This design was run with a modified .lib file in place of the original IHP SG13G2 PDK's. Gate delays, capacitances and power were changed (see the excerpt below), so these are not the results of the original IHP SG13G2. The PDK's .lef, .gds and wire RC files are unchanged.

--- config.mk ---
export PLATFORM = ihp-sg13g2
export DESIGN_NAME = gem_link_framer
export DESIGN_NICKNAME = d
export VERILOG_FILES = /design/src/rtl/gem_link_framer.sv
export SDC_FILE = /design/constraint.sdc
export NUM_CORES = 1
export LEC_CHECK = 0
export ABC_CLOCK_PERIOD_IN_PS = 3100
export BUFFER_PORTS_ARGS = -buffer_cell sg13g2_buf_4
export CAP_MARGIN = 10
export CORE_MARGIN = 20
export CORE_UTILIZATION = 35
export CTS_BUF_LIST = sg13g2_buf_2
export DETAILED_ROUTE_END_ITERATION = 7
export GPL_ROUTABILITY_DRIVEN = 1
export LIB_FILES = /design/modified/sg13g2_stdcell_typ_1p20V_25C.lib
export MAX_ROUTING_LAYER = Metal4
export PLACE_DENSITY_LB_ADDON = 0.12
export SLEW_MARGIN = 20
export SYNTH_ARGS = -nofsm -noshare
export SYNTH_HDL_FRONTEND = slang
export SYNTH_SLANG_ARGS = --single-unit
--- constraint.sdc ---
create_clock -name clock_160 -period 3.1 [get_ports clock_160]
set_input_delay 0.31 -clock clock_160 [delete_from_list [all_inputs] [get_ports clock_160]]
set_output_delay 0.31 -clock clock_160 [all_outputs]
set_load 0.02 [all_outputs]
--- src/rtl/gem_link_framer.sv ---
// ---------------------------------------------------------------------------
// gem_link_framer
//
// Packs per-bunch-crossing cluster words for NUM_LINKS transceiver lanes into
// FRAME_WORDS x 16-bit 8b10b frames. Everything runs in the transceiver user
// clock domain. A bring-up state machine sends IDLE_FRAMES idle frames after
// the transceivers report ready, then switches to data frames. The upstream
// first-word-fall-through FIFO is read with a single-cycle strobe and its word
// is captured at the end of that cycle.
//
// Ports
//   clock_160       in   transceiver user clock
//   reset_i         in   asynchronous reset, active-high
//   link_ready_i    in   transceivers ready (synchronous to clock_160)
//   link_en_i       in   per-lane data enable (disabled lanes send idle frames)
//   data_i          in   lane n cluster data at [n*DATA_BITS +: DATA_BITS]
//   bc0_i           in   BC0 flag, qualified with data_i
//   resync_i        in   resync flag, qualified with data_i
//   overflow_i      in   cluster overflow flag, qualified with data_i
//   bxn_lsbs_i      in   bunch-counter LSBs, qualified with data_i
//   data_rd_o       out  upstream FIFO read strobe
//   tx_data_o       out  lane n txdata at [n*16 +: 16]
//   tx_isk_o        out  lane n txcharisk at [n*2 +: 2]
//   state_o         out  0 = WAIT, 1 = TRAIN, 2 = RUN
//   frame_start_o   out  high while word 0 is on tx_data_o
//   overflow_cnt_o  out  saturating count of FC-separator frames sent
// ---------------------------------------------------------------------------
module gem_link_framer #(
  parameter int  NUM_LINKS       = 4,
  parameter int  FRAME_WORDS     = 4,
  parameter int  ALLOW_TTC_CHARS = 1,
  parameter int  FRAME_CTRL_TTC  = 1,
  parameter int  IDLE_FRAMES     = 16,
  localparam int DATA_BITS       = 16*FRAME_WORDS-8
) (
  input  logic                           clock_160,
  input  logic                           reset_i,
  input  logic                           link_ready_i,
  input  logic [NUM_LINKS-1:0]           link_en_i,
  input  logic [NUM_LINKS*DATA_BITS-1:0] data_i,
  input  logic                           bc0_i,
  input  logic                           resync_i,
  input  logic                           overflow_i,
  input  logic [1:0]                     bxn_lsbs_i,
  output logic                           data_rd_o,
  output logic [NUM_LINKS*16-1:0]        tx_data_o,
  output logic [NUM_LINKS*2-1:0]         tx_isk_o,
  output logic [1:0]                     state_o,
  output logic                           frame_start_o,
  output logic [15:0]                    overflow_cnt_o
);

  localparam int                WC_W      = $clog2(FRAME_WORDS);
  localparam logic [WC_W-1:0]   LAST_WORD = WC_W'(FRAME_WORDS-1);
  localparam logic [15:0]       IDLE_LAST = 16'(IDLE_FRAMES-1);

  typedef enum logic [1:0] {
    ST_WAIT  = 2'd0,
    ST_TRAIN = 2'd1,
    ST_RUN   = 2'd2
  } state_t;

  // K28.5 comma + D16.2, the standard idle ordered set, and the link-down word.
  localparam logic [15:0] IDLE_WORD0 = 16'h50BC;
  localparam logic [15:0] DOWN_WORD  = 16'hFFFC;

  // Separator character for word 0. TTC flags override the rotating
  // K-character selector; flag priority is bc0, then resync, then overflow.
  function automatic logic [7:0] sep_char(input logic       bc0,
                                          input logic       resync,
                                          input logic       ovf,
                                          input logic [1:0] sel);
    logic [7:0] c;
    case (sel)
      2'd0:    c = 8'hBC;
      2'd1:    c = 8'hF7;
      2'd2:    c = 8'hFB;
      default: c = 8'hFD;
    endcase
    if (ALLOW_TTC_CHARS != 0) begin
      if (bc0)         c = 8'h1C;
      else if (resync) c = 8'h3C;
      else if (ovf)    c = 8'hFC;
    end
    return c;
  endfunction

  function automatic logic [15:0] sat_inc16(input logic [15:0] v);
    return (v == 16'hFFFF) ? v : v + 16'd1;
  endfunction

  // Control / output registers
  state_t                    state_q,        state_d;
  logic [WC_W-1:0]           word_cnt_q,     word_cnt_d;
  logic [15:0]               idle_cnt_q,     idle_cnt_d;
  logic [1:0]                frame_cnt_q,    frame_cnt_d;
  logic                      data_rd_q,      data_rd_d;
  logic                      frame_start_q,  frame_start_d;
  logic [15:0]               overflow_cnt_q, overflow_cnt_d;
  logic [NUM_LINKS*16-1:0]   tx_data_q,      tx_data_d;
  logic [NUM_LINKS*2-1:0]    tx_isk_q,       tx_isk_d;

  // Captured upstream word (data path, no reset needed)
  logic [NUM_LINKS*DATA_BITS-1:0] cap_data_q,     cap_data_d;
  logic                           cap_bc0_q,      cap_bc0_d;
  logic                           cap_resync_q,   cap_resync_d;
  logic                           cap_overflow_q, cap_overflow_d;
  logic [1:0]                     cap_bxn_q,      cap_bxn_d;

  logic                      frame_end;
  logic [1:0]                sep_sel;
  logic [7:0]                sep;
  logic [16*FRAME_WORDS-1:0] frame_bits;

  assign frame_end = (word_cnt_q == LAST_WORD);
  assign sep_sel   = (FRAME_CTRL_TTC != 0) ? cap_bxn_q : frame_cnt_q;
  assign sep       = sep_char(cap_bc0_q, cap_resync_q, cap_overflow_q, sep_sel);

  // Bring-up state machine, word counter and read strobe
  always_comb begin
    state_d     = state_q;
    word_cnt_d  = word_cnt_q;
    idle_cnt_d  = idle_cnt_q;
    frame_cnt_d = frame_cnt_q;

    if (!link_ready_i) begin
      // Link loss aborts immediately, even mid-frame.
      state_d    = ST_WAIT;
      word_cnt_d = '0;
    end else begin
      case (state_q)
        ST_WAIT: begin
          state_d    = ST_TRAIN;
          word_cnt_d = '0;
          idle_cnt_d = '0;
        end
        ST_TRAIN: begin
          word_cnt_d = frame_end ? '0 : word_cnt_q + 1'b1;
          if (frame_end) begin
            idle_cnt_d = idle_cnt_q + 16'd1;
            if (idle_cnt_q == IDLE_LAST) begin
              state_d     = ST_RUN;
              frame_cnt_d = '0;
            end
          end
        end
        ST_RUN: begin
          word_cnt_d = frame_end ? '0 : word_cnt_q + 1'b1;
          if (frame_end) frame_cnt_d = frame_cnt_q + 2'd1;
        end
        default: begin
          state_d    = ST_WAIT;
          word_cnt_d = '0;
        end
      endcase
    end

    // Strobe during the last word of any frame that is followed by a RUN
    // frame, including the final training frame.
    data_rd_d = (word_cnt_d == LAST_WORD) &&
                ((state_d == ST_RUN) ||
                 ((state_d == ST_TRAIN) && (idle_cnt_d == IDLE_LAST)));
  end

  // Frame assembly: word k of the current frame is registered while
  // word_cnt_q = k, so it appears on the outputs one cycle later.
  always_comb begin
    tx_data_d      = {NUM_LINKS{DOWN_WORD}};
    tx_isk_d       = {NUM_LINKS{2'b01}};
    frame_start_d  = 1'b0;
    overflow_cnt_d = overflow_cnt_q;
    frame_bits     = '0;

    if (link_ready_i && (state_q != ST_WAIT)) begin
      frame_start_d = (word_cnt_q == '0);
      for (int l = 0; l < NUM_LINKS; l++) begin
        if ((state_q == ST_RUN) && link_en_i[l]) begin
          // The frame is {data, sep} cut into 16-bit words, low word first.
          frame_bits            = {cap_data_q[l*DATA_BITS +: DATA_BITS], sep};
          tx_data_d[l*16 +: 16] = frame_bits[{word_cnt_q, 4'b0000} +: 16];
        end else begin
          tx_data_d[l*16 +: 16] = (word_cnt_q == '0) ? IDLE_WORD0 : 16'h0000;
        end
        tx_isk_d[l*2 +: 2] = (word_cnt_q == '0) ? 2'b01 : 2'b00;
      end
      if ((state_q == ST_RUN) && (word_cnt_q == '0) && (sep == 8'hFC))
        overflow_cnt_d = sat_inc16(overflow_cnt_q);
    end
  end

  always_comb begin
    cap_data_d     = data_rd_q ? data_i     : cap_data_q;
    cap_bc0_d      = data_rd_q ? bc0_i      : cap_bc0_q;
    cap_resync_d   = data_rd_q ? resync_i   : cap_resync_q;
    cap_overflow_d = data_rd_q ? overflow_i : cap_overflow_q;
    cap_bxn_d      = data_rd_q ? bxn_lsbs_i : cap_bxn_q;
  end

  // Control and output registers
  always_ff @(posedge clock_160 or posedge reset_i) begin
    if (reset_i) begin
      state_q        <= ST_WAIT;
      word_cnt_q     <= '0;
      idle_cnt_q     <= '0;
      frame_cnt_q    <= '0;
      data_rd_q      <= 1'b0;
      frame_start_q  <= 1'b0;
      overflow_cnt_q <= '0;
      tx_data_q      <= {NUM_LINKS{DOWN_WORD}};
      tx_isk_q       <= {NUM_LINKS{2'b01}};
    end else begin
      state_q        <= state_d;
      word_cnt_q     <= word_cnt_d;
      idle_cnt_q     <= idle_cnt_d;
      frame_cnt_q    <= frame_cnt_d;
      data_rd_q      <= data_rd_d;
      frame_start_q  <= frame_start_d;
      overflow_cnt_q <= overflow_cnt_d;
      tx_data_q      <= tx_data_d;
      tx_isk_q       <= tx_isk_d;
    end
  end

  // Upstream word capture
  always_ff @(posedge clock_160) begin
    cap_data_q     <= cap_data_d;
    cap_bc0_q      <= cap_bc0_d;
    cap_resync_q   <= cap_resync_d;
    cap_overflow_q <= cap_overflow_d;
    cap_bxn_q      <= cap_bxn_d;
  end

  assign data_rd_o      = data_rd_q;
  assign tx_data_o      = tx_data_q;
  assign tx_isk_o       = tx_isk_q;
  assign state_o        = state_q;
  assign frame_start_o  = frame_start_q;
  assign overflow_cnt_o = overflow_cnt_q;

endmodule

--- ihp-sg13g2_excerpts/config.mk ---
# From ihp-sg13g2/config.mk (excerpt)
# A value set with ?= is a default, which the design's own settings replace.
export DONT_USE_CELLS += \
sg13g2_lgcp_1 \
sg13g2_sighold \
sg13g2_slgcp_1 \
sg13g2_dfrbp_2
export CORE_MARGIN ?= 17.5
export PLACE_DENSITY ?= 0.65
export MIN_ROUTING_LAYER    ?= Metal2
export MAX_ROUTING_LAYER    ?= Metal5
--- ihp-sg13g2_excerpts/tech.lef ---
# From ihp-sg13g2/lef/sg13g2_tech.lef (excerpt)
LAYER Metal2
  TYPE ROUTING ;
  DIRECTION VERTICAL ;
  PITCH 0.48 ;
  WIDTH 0.20 ;
END Metal2
LAYER Metal3
  TYPE ROUTING ;
  DIRECTION HORIZONTAL ;
  PITCH 0.42 ;
  WIDTH 0.20 ;
END Metal3
LAYER Metal4
  TYPE ROUTING ;
  DIRECTION VERTICAL ;
  PITCH 0.48 ;
  WIDTH 0.20 ;
END Metal4
LAYER Metal5
  TYPE ROUTING ;
  DIRECTION HORIZONTAL ;
  PITCH 0.42 ;
  WIDTH 0.20 ;
END Metal5
# From ihp-sg13g2/lef/sg13g2_stdcell.lef (excerpt)
SITE CoreSite
  CLASS CORE ;
  SIZE 0.48 BY 3.78 ;
END CoreSite
--- ihp-sg13g2_excerpts/setRC.tcl ---
# From ihp-sg13g2/setRC.tcl (excerpt)
# Resistance in kohm and capacitance in pF, per um of wire. Final timing uses extracted values instead.
set_layer_rc -layer Metal2 -resistance 2.53519E-03 -capacitance 1.69121E-04
set_layer_rc -layer Metal3 -resistance 1.54329E-03 -capacitance 1.82832E-04
set_layer_rc -layer Metal4 -resistance 6.31424E-04 -capacitance 1.66454E-04
set_layer_rc -layer Metal5 -resistance 6.84051E-04 -capacitance 8.57431E-05
set_wire_rc -signal -resistance 2.07259E-03 -capacitance 1.73072E-04
set_wire_rc -clock -resistance 2.48603E-03 -capacitance 1.44812E-04
--- ihp-sg13g2_excerpts/modified/cells.lib ---
/* modified .lib: these are not the original PDK's values */
/* Excerpt of the modified library that the flow read. Cells: for some kinds of gate, the type with
   the most total area after synthesis of the first run. It also covers part of the worst setup path
   after synthesis of the first run. Some of that path's arcs have their delay table, with only the
   index points near the path's slews and loads. Where several tables fit an arc's edges, the
   slowest sets its delay; tables that set no delay on this path are left out. The other tables are
   samples, cut to their first index points. Everything else is left out. */
/* /design/modified/sg13g2_stdcell_typ_1p20V_25C.lib (modified) */
library (sg13g2_stdcell_typ_1p20V_25C) {
  delay_model : table_lookup;
  capacitive_load_unit (1,pf);
  leakage_power_unit : "1pW";
  time_unit : "1ns";
  voltage_unit : "1V";
  nom_voltage : 1.2;
  power_lut_template (POWER_7x7ds1) {
    variable_1 : input_transition_time;
    variable_2 : total_output_net_capacitance;
  }
  lu_table_template (TIMING_DELAY_7x7ds1) {
    variable_1 : input_net_transition;
    variable_2 : total_output_net_capacitance;
  }
  power_lut_template (passive_POWER_7x1ds1) {
    variable_1 : input_transition_time;
  }
  cell (sg13g2_a21oi_1) {
    area : 9.072;
    cell_leakage_power : 81.2787;
    pin (Y) {
      direction : "output";
      function : "!((A1*A2)+B1)";
      internal_power () {
        related_pin : "B1";
        rise_power (POWER_7x7ds1) {
          index_1 ("0.0186, 0.0966, 0.174");
          index_2 ("0.001, 0.0234, 0.039");
          values ( \
            "0.00434342, 0.00521002, 0.00513008", \
            "0.00422829, 0.00472802, 0.00482104", \
            "0.00452655, 0.00457976, 0.004695" \
          );
        }
      }
    }
    pin (A1) {
      direction : "input";
      capacitance : 0.00204947;
    }
    pin (A2) {
      direction : "input";
      capacitance : 0.00207365;
    }
    pin (B1) {
      direction : "input";
      capacitance : 0.00195724;
    }
  }
  cell (sg13g2_a21oi_2) {
    area : 14.5152;
    pin (Y) {
      direction : "output";
      function : "!((A1*A2)+B1)";
      timing () {
        related_pin : "B1";
        timing_sense : negative_unate;
        timing_type : combinational;
        when : "(A1 * !A2)";
        cell_rise (TIMING_DELAY_7x7ds1) {
          index_1 ("0.0186, 0.0966");
          index_2 ("0.001, 0.0468, 0.078");
          values ( \
            "0.0365813, 0.16125, 0.243636", \
            "0.0601094, 0.193315, 0.275913" \
          );
        }
      }
    }
    pin (A1) {
      direction : "input";
      capacitance : 0.00395287;
    }
    pin (A2) {
      direction : "input";
      capacitance : 0.00413459;
    }
    pin (B1) {
      direction : "input";
      capacitance : 0.00383527;
    }
  }
  cell (sg13g2_and2_1) {
    area : 9.072;
    cell_leakage_power : 115.592;
    pin (X) {
      direction : "output";
      function : "(A*B)";
    }
    pin (A) {
      direction : "input";
      capacitance : 0.00170352;
    }
    pin (B) {
      direction : "input";
      capacitance : 0.0016992;
    }
  }
  cell (sg13g2_and4_1) {
    area : 14.5152;
    pin (X) {
      direction : "output";
      function : "(A*B*C*D)";
      timing () {
        related_pin : "D";
        timing_sense : positive_unate;
        timing_type : combinational;
        cell_rise (TIMING_DELAY_7x7ds1) {
          index_1 ("0.0186, 0.0966, 0.174");
          index_2 ("0.001, 0.0234");
          values ( \
            "0.111735, 0.178012", \
            "0.134095, 0.200678", \
            "0.150518, 0.217938" \
          );
        }
      }
    }
    pin (A) {
      direction : "input";
      capacitance : 0.00158775;
    }
    pin (B) {
      direction : "input";
      capacitance : 0.00167218;
    }
    pin (C) {
      direction : "input";
      capacitance : 0.0016691;
    }
    pin (D) {
      direction : "input";
      capacitance : 0.00167443;
    }
  }
  cell (sg13g2_buf_1) {
    area : 7.2576;
    cell_leakage_power : 71.7061;
    pin (X) {
      direction : "output";
      function : "A";
    }
    pin (A) {
      direction : "input";
      capacitance : 0.00208232;
    }
  }
  cell (sg13g2_buf_2) {
    area : 9.072;
    pin (X) {
      direction : "output";
      function : "A";
      timing () {
        related_pin : "A";
        timing_sense : positive_unate;
        timing_type : combinational;
        cell_rise (TIMING_DELAY_7x7ds1) {
          index_1 ("0.0186, 0.0966");
          index_2 ("0.001, 0.0468");
          values ( \
            "0.0605538, 0.136298", \
            "0.100989, 0.177901" \
          );
        }
      }
    }
    pin (A) {
      direction : "input";
      capacitance : 0.00240972;
    }
  }
  cell (sg13g2_dfrbpq_1) {
    area : 48.9888;
    cell_leakage_power : 275.679;
    pin (Q) {
      direction : "output";
      function : "IQ";
      timing () {
        related_pin : "CLK";
        timing_sense : non_unate;
        timing_type : rising_edge;
        cell_rise (TIMING_DELAY_7x7ds1) {
          index_1 ("0.0186, 0.0966");
          index_2 ("0.0234, 0.039, 0.0648");
          values ( \
            "0.221556, 0.264872, 0.336742", \
            "0.259702, 0.303134, 0.374646" \
          );
        }
      }
    }
    pin (CLK) {
      direction : "input";
      capacitance : 0.00191108;
      internal_power () {
        rise_power (passive_POWER_7x1ds1) {
          index_1 ("0.0186, 0.0966");
          values ( \
            "0.0133666, 0.0128992" \
          );
        }
      }
    }
    pin (D) {
      direction : "input";
      capacitance : 0.000979538;
    }
    pin (RESET_B) {
      direction : "input";
      capacitance : 0.0035098;
    }
    ff (IQ,IQN) {
      clear : "RESET_B'";
      clocked_on : "CLK";
      next_state : "D";
    }
  }
  cell (sg13g2_inv_1) {
    area : 5.4432;
    cell_leakage_power : 57.3329;
    pin (Y) {
      direction : "output";
      function : "!(A)";
      timing () {
        related_pin : "A";
        timing_sense : negative_unate;
        timing_type : combinational;
        cell_rise (TIMING_DELAY_7x7ds1) {
          index_1 ("0.0186, 0.0966, 0.174");
          index_2 ("0.001, 0.0234, 0.039");
          values ( \
            "0.0226212, 0.0933866, 0.140951", \
            "0.0438167, 0.140117, 0.189576", \
            "0.0544052, 0.177133, 0.232361" \
          );
        }
      }
    }
    pin (A) {
      direction : "input";
      capacitance : 0.00260938;
    }
  }
  cell (sg13g2_mux2_1) {
    area : 18.144;
    cell_leakage_power : 174.901;
    pin (X) {
      direction : "output";
      function : "(!S*A0)+(S*A1)";
      timing () {
        related_pin : "A0";
        timing_sense : positive_unate;
        timing_type : combinational;
        cell_rise (TIMING_DELAY_7x7ds1) {
          index_1 ("0.0186, 0.0966");
          index_2 ("0.001, 0.0234, 0.039");
          values ( \
            "0.068431, 0.1296, 0.168049", \
            "0.0991918, 0.160649, 0.199182" \
          );
        }
      }
      internal_power () {
        related_pin : "S";
        rise_power (POWER_7x7ds1) {
          index_1 ("0.0186, 0.0966");
          index_2 ("0.001, 0.0234, 0.039");
          values ( \
            "0.0114367, 0.0119163, 0.0119509", \
            "0.0113216, 0.0117769, 0.0118505" \
          );
        }
      }
    }
    pin (A0) {
      direction : "input";
      capacitance : 0.00183516;
    }
    pin (A1) {
      direction : "input";
      capacitance : 0.00190384;
    }
    pin (S) {
      direction : "input";
      capacitance : 0.0033332;
    }
  }
  cell (sg13g2_nand2_1) {
    area : 7.2576;
    cell_leakage_power : 47.1224;
    pin (Y) {
      direction : "output";
      function : "!(A*B)";
    }
    pin (A) {
      direction : "input";
      capacitance : 0.00259734;
    }
    pin (B) {
      direction : "input";
      capacitance : 0.00268031;
    }
  }
  cell (sg13g2_nand4_1) {
    area : 10.8864;
    pin (Y) {
      direction : "output";
      function : "!(A*B*C*D)";
      timing () {
        related_pin : "C";
        timing_sense : negative_unate;
        timing_type : combinational;
        cell_fall (TIMING_DELAY_7x7ds1) {
          index_1 ("0.0186, 0.0966");
          index_2 ("0.001, 0.0234");
          values ( \
            "0.0609761, 0.197978", \
            "0.0807268, 0.221069" \
          );
        }
      }
    }
    pin (A) {
      direction : "input";
      capacitance : 0.00258393;
    }
    pin (B) {
      direction : "input";
      capacitance : 0.00270931;
    }
    pin (C) {
      direction : "input";
      capacitance : 0.00272616;
    }
    pin (D) {
      direction : "input";
      capacitance : 0.00269941;
    }
  }
  cell (sg13g2_nor2_1) {
    area : 7.2576;
    cell_leakage_power : 38.1448;
    pin (Y) {
      direction : "output";
      function : "!(A+B)";
    }
    pin (A) {
      direction : "input";
      capacitance : 0.00203726;
    }
    pin (B) {
      direction : "input";
      capacitance : 0.00195577;
    }
  }
  cell (sg13g2_nor2b_1) {
    area : 9.072;
    pin (Y) {
      direction : "output";
      function : "!(A+!B_N)";
      timing () {
        related_pin : "B_N";
        timing_sense : positive_unate;
        timing_type : combinational;
        cell_rise (TIMING_DELAY_7x7ds1) {
          index_1 ("0.0186, 0.0966, 0.174");
          index_2 ("0.001, 0.0234");
          values ( \
            "0.0898633, 0.253999", \
            "0.131786, 0.296231", \
            "0.158736, 0.323408" \
          );
        }
      }
    }
    pin (A) {
      direction : "input";
      capacitance : 0.00195873;
    }
    pin (B_N) {
      direction : "input";
      capacitance : 0.00151817;
    }
  }
  cell (sg13g2_o21ai_1) {
    area : 9.072;
    cell_leakage_power : 119.042;
    pin (Y) {
      direction : "output";
      function : "!((A1+A2)*B1)";
      timing () {
        related_pin : "A1";
        timing_sense : negative_unate;
        timing_type : combinational;
        cell_rise (TIMING_DELAY_7x7ds1) {
          index_1 ("0.0186, 0.0966");
          index_2 ("0.001, 0.0234");
          values ( \
            "0.0487943, 0.163248", \
            "0.0696043, 0.186903" \
          );
        }
      }
    }
    pin (A1) {
      direction : "input";
      capacitance : 0.00330412;
    }
    pin (A2) {
      direction : "input";
      capacitance : 0.00327379;
    }
    pin (B1) {
      direction : "input";
      capacitance : 0.00314544;
    }
  }
  cell (sg13g2_or2_1) {
    area : 9.072;
    cell_leakage_power : 63.1923;
    pin (X) {
      direction : "output";
      function : "(A+B)";
      timing () {
        related_pin : "A";
        timing_sense : positive_unate;
        timing_type : combinational;
        cell_rise (TIMING_DELAY_7x7ds1) {
          index_1 ("0.0186, 0.0966, 0.174");
          index_2 ("0.001, 0.0234");
          values ( \
            "0.0479117, 0.10399", \
            "0.0795008, 0.136024", \
            "0.0998725, 0.157134" \
          );
        }
      }
    }
    pin (A) {
      direction : "input";
      capacitance : 0.00207375;
    }
    pin (B) {
      direction : "input";
      capacitance : 0.00192958;
    }
  }
  cell (sg13g2_tiehi) {
    area : 7.2576;
    cell_leakage_power : 40.6463;
    pin (L_HI) {
      direction : "output";
      function : "1";
    }
  }
  cell (sg13g2_xnor2_1) {
    area : 14.5152;
    cell_leakage_power : 132.442;
    pin (Y) {
      direction : "output";
      function : "!(A^B)";
    }
    pin (A) {
      direction : "input";
      capacitance : 0.00522826;
    }
    pin (B) {
      direction : "input";
      capacitance : 0.00473213;
    }
  }
  cell (sg13g2_xor2_1) {
    area : 14.5152;
    pin (X) {
      direction : "output";
      function : "(A^B)";
      timing () {
        related_pin : "B";
        timing_sense : positive_unate;
        timing_type : combinational;
        when : "!A";
        cell_rise (TIMING_DELAY_7x7ds1) {
          index_1 ("0.0186, 0.0966");
          index_2 ("0.001, 0.0234");
          values ( \
            "0.0875848, 0.237916", \
            "0.124226, 0.277098" \
          );
        }
      }
    }
    pin (A) {
      direction : "input";
      capacitance : 0.0053431;
    }
    pin (B) {
      direction : "input";
      capacitance : 0.00477612;
    }
  }
}
Results with the modified .lib:
The excerpt's cells in the synthesized netlist of the first run
- instances and area (cell type ; count ; total area (µm²)):
    dfrbpq_1 ; 332 ; 16264.3
    mux2_1 ; 250 ; 4536.0
    a21oi_1 ; 80 ; 725.8
    buf_1 ; 84 ; 609.6
    inv_1 ; 79 ; 430.0
    nand2_1 ; 45 ; 326.6
    o21ai_1 ; 25 ; 226.8
    nor2_1 ; 26 ; 188.7
    xnor2_1 ; 9 ; 130.6
    nand4_1 ; 10 ; 108.9
    or2_1 ; 9 ; 81.6
    and2_1 ; 8 ; 72.6
    and4_1 ; 5 ; 72.6
    nor2b_1 ; 8 ; 72.6
    xor2_1 ; 5 ; 72.6
    buf_2 ; 4 ; 36.3
    a21oi_2 ; 1 ; 14.5
    tiehi ; 1 ; 7.3
    types not in the excerpt (16) ; 136 ; 2506.1
    total ; 1117 ; 26483.4

Worst setup path after synthesis of the first run, arc by arc
OpenSTA, ideal clock, no wires.
- path type: register to register
- launch clock arrival: 0.0000 ns
- arc by arc (cell type ; pins ; transitions ; slew at the input (ns) ; fanout ; load capacitance (pF) ; cell delay (ns)):
    dfrbpq_1 ; CLK -> Q ; rise -> rise ; 0.0000 ; 2 ; 0.0236 ; 0.2129
    buf_4 ; A -> X ; rise -> rise ; 0.1037 ; 7 ; 0.0151 ; 0.1371
    nor2b_1 ; B_N -> Y ; rise -> rise ; 0.0388 ; 1 ; 0.0024 ; 0.1114
    buf_2 ; A -> X ; rise -> rise ; 0.0586 ; 7 ; 0.0149 ; 0.1044
    nand4_1 ; C -> Y ; rise -> fall ; 0.0468 ; 1 ; 0.0037 ; 0.0850
    a21oi_2 ; B1 -> Y ; fall -> rise ; 0.0684 ; 5 ; 0.0149 ; 0.0912
    and3_1 ; C -> X ; rise -> rise ; 0.0851 ; 1 ; 0.0024 ; 0.1061
    buf_2 ; A -> X ; rise -> rise ; 0.0262 ; 4 ; 0.0121 ; 0.0830
    and4_1 ; D -> X ; rise -> rise ; 0.0398 ; 1 ; 0.0048 ; 0.1292
    xor2_1 ; B -> X ; rise -> rise ; 0.0385 ; 1 ; 0.0010 ; 0.0968
- arrival: 1.1571 ns
- required time: 2.9737 ns
- slack: 1.8166 ns

Results with the modified .lib:
==> results of run 1 <==
## final cells by class
cell class                 count  area share, %
antenna                        1        0.01436
clock buffer                 133          3.183
clock inverter                 4        0.07658
inverter                      79          1.134
multi-input combinational    611          23.85
sequential                   332          42.90
tie                          233          4.461
timing repair buffer         657          24.38
## sequential cells by signal (all words and copies together) (netlist names)
name and count:
tx_data_o 64, tx_isk_o 1, cap_data_q 224, cap_resync_q 1
state_o 2, data_rd_o 1, overflow_cnt_o 16, word_cnt_q 2
cap_bxn_q 2, cap_overflow_q 1, cap_bc0_q 1, idle_cnt_q 16
frame_start_o 1
## through the flow
| stage | std cells | hold slack [ns] | utilization (%) | instance area [um^2] | setup WS (ns) |
|---|---|---|---|---|---|
| floorplan | 1348 | 0.2590 | - | 28160 | 1.224 |
| global placement | 1678 | 0.2709 | 43.96 | 32850 | 1.321 |
| detailed placement | 1678 | 0.2757 | 43.96 | 32850 | 1.217 |
| CTS | 2049 | 0.2150 | 50.72 | 37900 | 1.188 |
| global route | 2050 | 0.1654 | 50.73 | 37910 | 0.9139 |
| finish | 2050 | 0.2372 | 50.73 | 37910 | 1.124 |
## metal layers
metal / GRT usage, % / up-vias
Metal2: 19.60 / 4928
Metal5: - / -
Metal1: - / 5780
Metal4: 0 / 0
Metal3: 14.30 / 79
## worst max-delay path, stage by stage (launching register included)
cell	delay, ns
dfrbpq_1	0.22
buf_1	0.21
buf_1	0.23
nand4_1	0.23
nor4_2	0.43
nand4_1	0.20
a221oi_1	0.16
nand4_1	0.10
o21ai_1	0.06
## worst max path at each step
stage                                       start                      end  slack (ns)  cells after the start
final                     word_cnt_q[1]$_DFF_PP0_      data_rd_o$_DFF_PP0_        1.12                      8
after global routing      word_cnt_q[1]$_DFF_PP0_      data_rd_o$_DFF_PP0_        0.91                      8
after CTS                 word_cnt_q[1]$_DFF_PP0_      data_rd_o$_DFF_PP0_        1.19                      8
after detailed placement  word_cnt_q[1]$_DFF_PP0_      data_rd_o$_DFF_PP0_        1.22                      8
after global placement       state_o[1]$_DFF_PP0_  tx_data_o[20]$_DFF_PP1_        1.32                      5
after floorplan                           reset_i      data_rd_o$_DFF_PP0_        1.22                      1
## layout by cell type (no fill, tap or decap), types with 5 or more instances in the layout
master,n
tiehi,229
buf_1,99
nand3_1,13
xor2_1,5
dlygate4sd3_1,234
and4_1,5
buf_4,324
nor3_1,12
a21o_1,8
nand4_1,10
o21ai_1,25
or2_1,9
inv_1,79
buf_2,133
xnor2_1,9
a21oi_1,80
a22oi_1,36
nor2b_1,8
mux4_1,36
nand2_1,45
and2_1,8
dfrbpq_1,332
mux2_1,250
nand2b_1,7
nor2_1,26
## report_power, final
part,switching (mW),total (mW),internal (mW)
logic,0.205,0.839,0.634
clock network,0.907,2.29,1.39
registers,0.0121,7.02,7.01
## synth_stat cells (10+ instances only)
library cell / number / area share (%)
nor3_1: 12 / 0.41
nand2_1: 45 / 1.2
dfrbpq_1: 332 / 61
nor2_1: 26 / 0.71
mux4_1: 36 / 5.2
a21oi_1: 80 / 2.7
a22oi_1: 36 / 1.5
mux2_1: 250 / 17
inv_1: 79 / 1.6
buf_1: 84 / 2.3
nand3_1: 13 / 0.45
o21ai_1: 25 / 0.86
nand4_1: 10 / 0.41
## what timing repair did
| item | 4_1_cts | 5_1_grt |
|---|---|---|
| gates resized for setup | 0 | 0 |
| endpoints found under the hold margin | 248 | 0 |
| endpoints found under the setup margin | 0 | 0 |
| hold buffers | 234 | 0 |
## logic make-up after synthesis
logic type / after synthesis / share of synthesized area [%]
DFF: 332 / 61.41
muxes: 286 / 22.31
buffers and inverters: 172 / 4.405
and+or+nand+nor: 159 / 5.433
AOI/OAI and AO/OA: 152 / 5.620
xor gates and xnor gates: 14 / 0.7673
other: 2 / 0.05481
==> summary.txt, run 1 <==
Status - finished, violations left
Failing checks - fanout limit
DR WL Metal4 - 483 um
Ratio of cells with drive above 1 in the final layout - 22.69%
RePlAce Congestion - 0.6912
Total global routing track utilization - 11.54%
Yosys cell types - 34
Reg2reg setup slack - 1.12 ns
Final Hold Violating Endpoints - 0
Initial antenna violation count - 1
Global route overflow - 0
Hpwl dp - 49.32 mm
Register area share after synthesis - 61.41%
DRC errors left - 0
Setup CP Type - flip-flop to flip-flop
Worst R2R Start - word_cnt_q[1]$_DFF_PP0_
CTS sink count - 332
Clock root buffer - buf_2
Endpoint type of the worst setup path - flip-flop
Port buffer count - 323
Site row count - 72
Final setup fails - 0
Clock skew - 0.02881 ns
Synthesized area - 26480 um^2
Metal3 WL post-DR - 29.95 mm
CTS Buffer Depth - 3
Worst slew pin tran - 0.5422 ns
Largest net degree at the start of global routing - 17
First-pass GRT wire length - 93.44 mm
Post-CTS setup buffers - 0
Tapcells - 0
TritonRoute pass-1 iters - 4
Max Fclk - 506.2 MHz
Number of fill cells in the layout - 4122
Syn Inst Count - 1117
Die H - 315.1 um
Vias in the first global route - 12324
Htree depth - 4
Iter 0 DRT Violations - 392
Multi-input gate area - 9039 um^2
Area Growth Syn to Fin - 43.13%
Clock-pin slew on the worst setup and hold paths - 0.06 ns
IR drop worst, VDD - 4075 uV
Critical Path AT - 2.42 ns
Placeable core region - 74720 um^2
Initial core utilization - 35.44%
DRT Wirelength - 63.58 mm
Io pins - 328
Slew Limit Fails - 0
Fin nets - 2244
Max-cap violations - 0
Die ar. - 99280 um^2
PwrDens - 267.8 nW/um^2
FF-to-FF path depth - 8
Warnings, synthesis - 1
Pins over their fanout limit - 1
Slew margin rel. - 78.38%
Width of the die - 315.1 um
WP data required - 3.54 ns
Wl on Metal2 - 33.15 mm
Register area - 16260 um^2
Vias per cell - 5.262
FF+latch count, synth - 332
Clock latency on the worst-skew pair - 0.57 ns
CTS tree - done
Avg Cell Area, Syn - 23.71 um^2
CP max FO - 8
Vias - 10787
Max Used Layer - Metal4
Sum of negative setup slack - 0 ns
Worst setup SP type - flip-flop
Leak - 1762 nW
Hold Path Class - input port to asynchronous set/reset pin
WL per Instance - 31.01 um
Overall Power - 10.15 mW
Ys flop type - dfrbpq_1
RSZ-0062 raised after global routing - no
CTS Buf Count - 94
Min Tclk post-route - 1.976 ns
R2R Path End - data_rd_o$_DFF_PP0_
Routed Antenna Nets - 0
Final period utilization - 63.73%
No activity file was read; power rests on OpenSTA's default activity.
==> run 2, diff against run 1 <==
--- a/config.mk
+++ b/config.mk
@@ -5,7 +5,8 @@
 export SDC_FILE = /design/constraint.sdc
 export NUM_CORES = 1
 export LEC_CHECK = 0
-export ABC_CLOCK_PERIOD_IN_PS = 3100
+export ABC_AREA = 1
+export ABC_CLOCK_PERIOD_IN_PS = 1750
 export BUFFER_PORTS_ARGS = -buffer_cell sg13g2_buf_4
 export CAP_MARGIN = 10
 export CORE_MARGIN = 20
==> constraint.sdc (replaced) <==
create_clock -name clock_160 -period 1.75 [get_ports clock_160]
set_input_delay 0.175 -clock clock_160 [delete_from_list [all_inputs] [get_ports clock_160]]
set_output_delay 0.175 -clock clock_160 [all_outputs]
set_load 0.02 [all_outputs]
Results with the modified .lib:
==> run 2 against run 1 <==
  * The run still ends with fanout limit unresolved
  * Register-to-register slack got worse by 0.95 ns
  * Via count increased by 13%
  * Sequential cell count unchanged
  * Hold slack got worse by 0.059 ns
  * First-iteration DRC count increased by 24%
  * Die area increased by 1.3%
  * Maximum frequency increased by 26%
  * Final area increased by 2.2%
  * Non-clock buffer count increased by 24
  * Clock power increased by 83%
==> summary.txt, run 2 <==
Synth area leader - dfrbpq_1 (unchanged)
Die H - 317.1 um (was 315.1 um)
FF+latch count, synth - 332 (unchanged)
Area Growth Syn to Fin - 44.13% (was 43.13%)
CTS sink count - 332 (unchanged)
Placed Instances - 1984 (was 1678)
Clock root buffer - buf_2 (unchanged)
Flop pwr share - 68.7% (was 69.1%)
Switch share - 11.54% (was 11.07%)
Port buffer count - 323 (unchanged)
RePlAce Congestion - 0.7263 (was 0.6912)
Slowest cell on the critical path - dfrbpq_1 (was nor4_2)
Count leader, synth - dfrbpq_1 (unchanged)
Failing checks - fanout limit (unchanged)
Clock-pin slew on the worst setup and hold paths - 0.06 ns (about the same)
Hold Path Class - input port to flip-flop (was input port to asynchronous set/reset pin)
Clock skew - 0.03922 ns (was 0.02881 ns)
Tapcells - 0 (unchanged)
Ys flop type - dfrbpq_1 (unchanged)
Fin nets - 2551 (was 2244)
Endpoint type of the worst setup path - flip-flop (unchanged)
Placed Area - 33590 um^2 (was 32850 um^2)
Largest net degree at the start of global routing - 17 (unchanged)
Pint - 15.89 mW (was 9.025 mW)
PwrDens - 463.8 nW/um^2 (was 267.8 nW/um^2)
CP cell instances - nand4_1 > nor2b_2 > nand4_1 > nor2b_2 > nand4_1 > nor2b_1 > nand4_1 > buf_1 > buf_1 > nand2_1 > nand2_1 > nand2_1 (was buf_1 > buf_1 > nand4_1 > nor4_2 > nand4_1 > a221oi_1 > nand4_1 > o21ai_1)
Slew Limit Fails - 0 (unchanged)
Slew margin rel. - 82.05% (was 78.38%)
Final Hold Violating Endpoints - 0 (unchanged)
Placeable core region - 75380 um^2 (was 74720 um^2)
Iter 0 DRT Violations - 486 (was 392)
Max Fclk - 635.8 MHz (was 506.2 MHz)
Vias - 12170 (was 10787)
DRT Wirelength - 70.99 mm (was 63.58 mm)
Logic pwr share - 7.9% (was 8.3%)
Final setup fails - 0 (unchanged)
Commonest non-fill, non-tap cell in the layout - dfrbpq_1 (unchanged)
Most frequent cells in the layout - dfrbpq_1, buf_4, nand2_1, dlygate4sd3_1, tiehi (was dfrbpq_1, buf_4, mux2_1, dlygate4sd3_1, tiehi)
DRC errors left - 0 (unchanged)
Syn Inst Count - 1383 (was 1117)
Min Tclk post-route - 1.573 ns (was 1.976 ns)
Top cells by count, synth - dfrbpq_1, nand2_1, mux2_1 (was dfrbpq_1, mux2_1, buf_1)
Ratio of cells with drive above 1 in the final layout - 22.47% (was 22.69%)
Clock latency on the worst-skew pair - 0.57 ns (about the same)
RSZ-0062 raised after global routing - no (unchanged)
Width of the die - 317.1 um (was 315.1 um)
Htree depth - 4 (unchanged)
Io pins - 328 (unchanged)
Number of fill cells in the layout - 4161 (was 4122)
Routed Antenna Nets - 0 (unchanged)
Final Non-Filler Cells - 2364 (was 2050)
Fin area - 38740 um^2 (was 37910 um^2)
Reg2reg setup slack - 0.18 ns (was 1.12 ns)
Initial core utilization - 35.66% (was 35.44%)
Overall Power - 17.97 mW (was 10.15 mW)
IR drop worst, VDD - 10470 uV (was 4075 uV)
Crit-path max cell delay - 0.26 ns (was 0.43 ns)
Switching power total - 2.074 mW (was 1.124 mW)
First-pass GRT wire length - 105.9 mm (was 93.44 mm)
CP max FO - 7 (was 8)
Max-cap violations - 0 (unchanged)
Largest register FFs - 224 (unchanged)
Setup CP Type - flip-flop to flip-flop (unchanged)
Vias in the first global route - 13733 (was 12324)
Global route overflow - 0 (unchanged)
Final hold slack - 0.1779 ns (was 0.2372 ns)
Place WS - 0.1666 ns (was 1.217 ns)
Sum of negative setup slack - 0 ns (unchanged)
CTS Buffer Depth - 3 (unchanged)
Status - finished, violations left (unchanged)
Post-CTS setup buffers - 0 (unchanged)
Synth area leaders - dfrbpq_1, mux2_1, nand2_1 (was dfrbpq_1, mux2_1, mux4_1)
Yosys cell types - 34 (unchanged)
Register area share after synthesis - 60.51% (was 61.41%)
Site row count - 72 (unchanged)
WP data required - 2.18 ns (was 3.54 ns)
Hpwl dp - 55.10 mm (was 49.32 mm)
TritonRoute pass-1 iters - 4 (unchanged)
Synthesized area - 26880 um^2 (was 26480 um^2)
CTS tree - done (unchanged)
Synth top area share - 60.51% (was 61.41%)
WL per Instance - 30.03 um (was 31.01 um)
Pins over their fanout limit - 1 (unchanged)
Warnings, synthesis - 1 (unchanged)
Final period utilization - 89.88% (was 63.73%)
Fin util - 51.39% (was 50.73%)
Clock power frac - 23.4% (was 22.6%)
CTS Buf Count - 93 (was 94)
Total global routing track utilization - 12.77% (was 11.54%)
Most used cell, CP - nand4_1 (unchanged)
Leak - 1758 nW (was 1762 nW)
Worst setup SP type - flip-flop (unchanged)
Top reg by flops - cap_data_q (unchanged)
Post-route setup slack - 0.1771 ns (was 1.124 ns)
Die ar. - 100600 um^2 (was 99280 um^2)
Worst slew pin tran - 0.4501 ns (was 0.5422 ns)
Avg Cell Area, Syn - 19.43 um^2 (was 23.71 um^2)
Vias per cell - 5.148 (was 5.262)
Critical Path AT - 2.00 ns (was 2.42 ns)
Initial antenna violation count - 1 (unchanged)
==> run 2: worst paths after layout <==
check,startpoint,cells past startpoint,to
worst max-delay path,overflow_cnt_o[3]$_DFFE_PP0P_,12,overflow_cnt_o[2]$_DFFE_PP0P_
worst min-delay path,data_i[183],4,cap_data_q[183]$_DFFE_PP_
worst max register to register,overflow_cnt_o[3]$_DFFE_PP0P_,12,overflow_cnt_o[2]$_DFFE_PP0P_
worst min register to register,cap_data_q[152]$_DFFE_PP_,2,tx_data_o[32]$_DFF_PP0_
max in group asynchronous,reset_i,6,tx_data_o[43]$_DFF_PP1_
min in group asynchronous,reset_i,4,idle_cnt_q[7]$_DFF_PP0_
==> run 2: layout make-up <==
cell class | count | area, um^2 | share of cell area (%)
Sequential cell | 332 | 16270 | 41.99
Multi-Input combinational cell | 820 | 9099 | 23.49
Clock buffer | 136 | 1234 | 3.185
Clock inverter | 7 | 50.80 | 0.1311
Tie cell | 233 | 1691 | 4.365
Antenna cell | 1 | 5.443 | 0.01405
Timing Repair Buffer | 681 | 9527 | 24.59
Inverter | 154 | 865.5 | 2.234
==> run 2: what timing repair did <==
action | in CTS | in global routing
setup endpoints to repair | 1 | 0
resized for setup | 1 | 0
hold buffers | 236 | 0
hold endpoints to repair | 271 | 0
==> run 2: cell families after synthesis <==
kind of cell	share of synthesized area [%]
AO/OA/AOI/OAI	4.799
XOR/XNOR	0.5940
buffers and inverters	5.583
flip-flops	60.51
multiplexers	14.24
other	0.05400
AND/OR/NAND/NOR	14.22
==> run 2: power groups by stage <==
stage / Sequential, mW / Clock [mW] / Combinational (mW)
global placement: 12.6 / 0 / 0.895
CTS: 12.3 / 4.25 / 1.42
global route: 12.3 / 4.60 / 1.50
finish: 12.4 / 4.20 / 1.41
floorplan: 12.6 / 0 / 0.200
detailed placement: 12.6 / 0 / 0.892
==> run 2: critical path: cells and delay by family (launching register included) <==
family | cells | cell delay, ns
simple gates | 10 | 0.93
flops | 1 | 0.26
buf+inv | 2 | 0.29
==> run 2: metal layers <==
metal / GRT usage [%] / up-vias / wire length [um] / part of all wire [%]
Metal4: 0.04191 / 0 / 789 / 1.1
Metal1: - / 6491 / - / -
Metal5: - / - / 0 / 0
Metal3: 15.71 / 104 / 33240 / 47
Metal2: 21.78 / 5575 / 36960 / 52
==> run 3, diff against run 2 <==
--- a/config.mk
+++ b/config.mk
@@ -5,7 +5,7 @@
 export SDC_FILE = /design/constraint.sdc
 export NUM_CORES = 1
 export LEC_CHECK = 0
-export ABC_AREA = 1
+export ABC_AREA = 0
 export ABC_CLOCK_PERIOD_IN_PS = 1750
 export BUFFER_PORTS_ARGS = -buffer_cell sg13g2_buf_4
 export CAP_MARGIN = 10
@@ -14,6 +14,7 @@
 export CTS_BUF_LIST = sg13g2_buf_2
 export DETAILED_ROUTE_END_ITERATION = 7
 export GPL_ROUTABILITY_DRIVEN = 1
+export HOLD_SLACK_MARGIN = 0.15
 export LIB_FILES = /design/modified/sg13g2_stdcell_typ_1p20V_25C.lib
 export MAX_ROUTING_LAYER = Metal4
 export PLACE_DENSITY_LB_ADDON = 0.12
Results with the modified .lib:
==> run 3 against run 2 <==
  * The run still ends with fanout limit unresolved
  * Hold slack better by 0.070 ns
  * Final cell count shrank 2.5%
  * Sequential power barely moved
  * Critical path type unchanged
  * Maximum frequency rose by 0.12%
  * Final area increased by 8.2%
  * Count of clock-buffer cells in the layout is the same
  * Total power rose by 3.4%
==> summary.txt, run 3 (synthesis gave the netlist of run 1 again) <==
PwrDens - 443.4 nW/um^2 (was 463.8 nW/um^2)
Initial antenna violation count - 1 (unchanged)
TritonRoute pass-1 iters - 5 (was 4)
Top reg by flops - cap_data_q (unchanged)
Largest register FFs - 224 (unchanged)
Place WS - 0.2155 ns (was 0.1666 ns)
Worst slew pin tran - 0.4805 ns (was 0.4501 ns)
Die ar. - 99280 um^2 (was 100600 um^2)
Io pins - 328 (unchanged)
Final hold slack - 0.2475 ns (was 0.1779 ns)
Routed Antenna Nets - 0 (unchanged)
Ratio of cells with drive above 1 in the final layout - 20.82% (was 22.47%)
Htree depth - 4 (unchanged)
Port buffer count - 323 (unchanged)
Pins over their fanout limit - 1 (unchanged)
DRC errors left - 0 (unchanged)
Max Fclk - 636.6 MHz (was 635.8 MHz)
Fin area - 41900 um^2 (was 38740 um^2)
Final Hold Violating Endpoints - 0 (unchanged)
CTS Buffer Depth - 3 (unchanged)
Status - finished, violations left (unchanged)
Final setup fails - 0 (unchanged)
WL per Instance - 30.56 um (was 30.03 um)
Critical Path AT - 2.01 ns (was 2.00 ns)
CTS tree - done (unchanged)
Hold Path Class - input port to flip-flop (unchanged)
CP cell instances - nor2b_2 > and2_1 > buf_2 > nand2_1 > dlygate4sd3_1 > a21oi_1 (was nand4_1 > nor2b_2 > nand4_1 > nor2b_2 > nand4_1 > nor2b_1 > nand4_1 > buf_1 > buf_1 > nand2_1 > nand2_1 > nand2_1)
Global route overflow - 0 (unchanged)
Setup CP Type - flip-flop to flip-flop (unchanged)
Tapcells - 0 (unchanged)
Placed Instances - 1701 (was 1984)
FF-to-FF path depth - 6 (was 12)
Total global routing track utilization - 11.67% (was 12.77%)
Hold depth - 3 (was 4)
Placed Area - 33070 um^2 (was 33590 um^2)
Fin nets - 2493 (was 2551)
Commonest non-fill, non-tap cell in the layout - dlygate4sd3_1 (was dfrbpq_1)
Crit-path max cell delay - 0.43 ns (was 0.26 ns)
Width of the die - 315.1 um (was 317.1 um)
Initial core utilization - 35.44% (was 35.66%)
CTS sink count - 332 (unchanged)
Worst setup SP type - flip-flop (unchanged)
Placeable core region - 74720 um^2 (was 75380 um^2)
Clock skew - 0.04272 ns (was 0.03922 ns)
Post-CTS setup buffers - 0 (unchanged)
Min Tclk post-route - 1.571 ns (was 1.573 ns)
Endpoint type of the worst setup path - flip-flop (unchanged)
Failing checks - fanout limit (unchanged)
Slew Limit Fails - 0 (unchanged)
Post-route setup slack - 0.1791 ns (was 0.1771 ns)
Most frequent cells in the layout - dlygate4sd3_1, dfrbpq_1, buf_4, mux2_1, tiehi (was dfrbpq_1, buf_4, nand2_1, dlygate4sd3_1, tiehi)
Final period utilization - 89.77% (was 89.88%)
WP data required - 2.19 ns (was 2.18 ns)
Vias - 11911 (was 12170)
IR drop worst, VDD - 8981 uV (was 10470 uV)
Max-cap violations - 0 (unchanged)
Vias per cell - 5.165 (was 5.148)
Sum of negative setup slack - 0 ns (unchanged)
Site row count - 72 (unchanged)
Iter 0 DRT Violations - 503 (was 486)
Clock root buffer - buf_2 (unchanged)
Final Non-Filler Cells - 2306 (was 2364)
Hpwl dp - 49.21 mm (was 55.10 mm)
Clock latency on the worst-skew pair - 0.58 ns (was 0.57 ns)
Area Growth Syn to Fin - 58.20% (was 44.13%)
Slew margin rel. - 80.84% (was 82.05%)
First-pass GRT wire length - 94.46 mm (was 105.9 mm)
Largest net degree at the start of global routing - 17 (unchanged)
RSZ-0062 raised after global routing - no (unchanged)
CP max FO - 8 (was 7)
DRT Wirelength - 70.48 mm (was 70.99 mm)
Vias in the first global route - 12325 (was 13733)
Clock-pin slew on the worst setup and hold paths - 0.06 ns (about the same)
RePlAce Congestion - 0.6960 (was 0.7263)
Leak - 1660 nW (was 1758 nW)
Slowest cell on the critical path - dlygate4sd3_1 (was dfrbpq_1)
CTS Buf Count - 92 (was 93)
Die H - 315.1 um (was 317.1 um)
-- run 3: cell types whose count changed in the layout (fill, tap and decap cells not counted), moves of 32 or more --
| cell | change |
|---|---|
| mux4_1 | +36 |
| a22oi_1 | +32 |
| mux2_1 | +39 |
| dlygate4sd3_1 | +226 |
| inv_1 | -68 |
| nand4_1 | -50 |
| nand2_1 | -251 |
-- run 3: final timing paths --
kind / start / end / slack [ns]
worst max-delay path: state_o[1]$_DFF_PP0_ / tx_data_o[48]$_DFF_PP0_ / 0.18
worst min-delay path: data_i[197] / cap_data_q[197]$_DFFE_PP_ / 0.25
worst max register to register: state_o[1]$_DFF_PP0_ / tx_data_o[48]$_DFF_PP0_ / 0.18
worst min register to register: idle_cnt_q[3]$_DFF_PP0_ / idle_cnt_q[3]$_DFF_PP0_ / 0.29
max in group asynchronous: reset_i / tx_data_o[25]$_DFF_PP1_ / 0.76
min in group asynchronous: reset_i / tx_data_o[6]$_DFF_PP1_ / 0.43
-- run 3: final cells by class --
cell class	instances	area (um^2)
fillers	3732	32830
inverters	79	430.0
flip-flops and latches	332	16260
repair buffers	908	13190
tie cells	233	1691
multi-input cells	611	9043
diodes	1	5.443
clock buffers	136	1234
clock inverters	6	43.55
-- run 3: through the flow --
step	utilization, %	total power, mW
2_1_floorplan	-	12.94
3_3_place_gp	44.25	13.61
3_5_place_dp	44.25	13.61
4_1_cts	51.84	18.19
5_1_grt	56.07	19.02
6_report	56.07	18.58
-- run 3: repair_timing --
action | CTS | global route
endpoints found under the hold margin | 334 | 193
hold buffers | 269 | 193
gates resized for setup | 0 | 1
setup endpoints to repair | 0 | 8
-- run 3: metal layers --
metal / vias to the layer above / part of all wire (%) / global-route usage (%) / wire [um]
Metal1: 6297 / - / - / -
Metal2: 5479 / 55 / 20.46 / 38930
Metal3: 135 / 43 / 13.95 / 30360
Metal4: 0 / 1.7 / 0 / 1193
Metal5: - / 0 / - / 0
-- run 3: worst max-delay path, delay by kind of cell (launching register included) --
kind	cells	cell delay [ns]
AO/OA/AOI/OAI	1	0.06
AND/OR/NAND/NOR	3	0.48
buffers and inverters	2	0.61
flip-flops	1	0.29
-- run 3: power breakdown --
group | switching (mW) | total [mW] | internal, mW
Sequential | 0.0224 | 12.4 | 12.4
Combinational | 0.420 | 1.99 | 1.57
Clock | 1.64 | 4.16 | 2.52
Total | 2.08 | 18.6 | 16.5
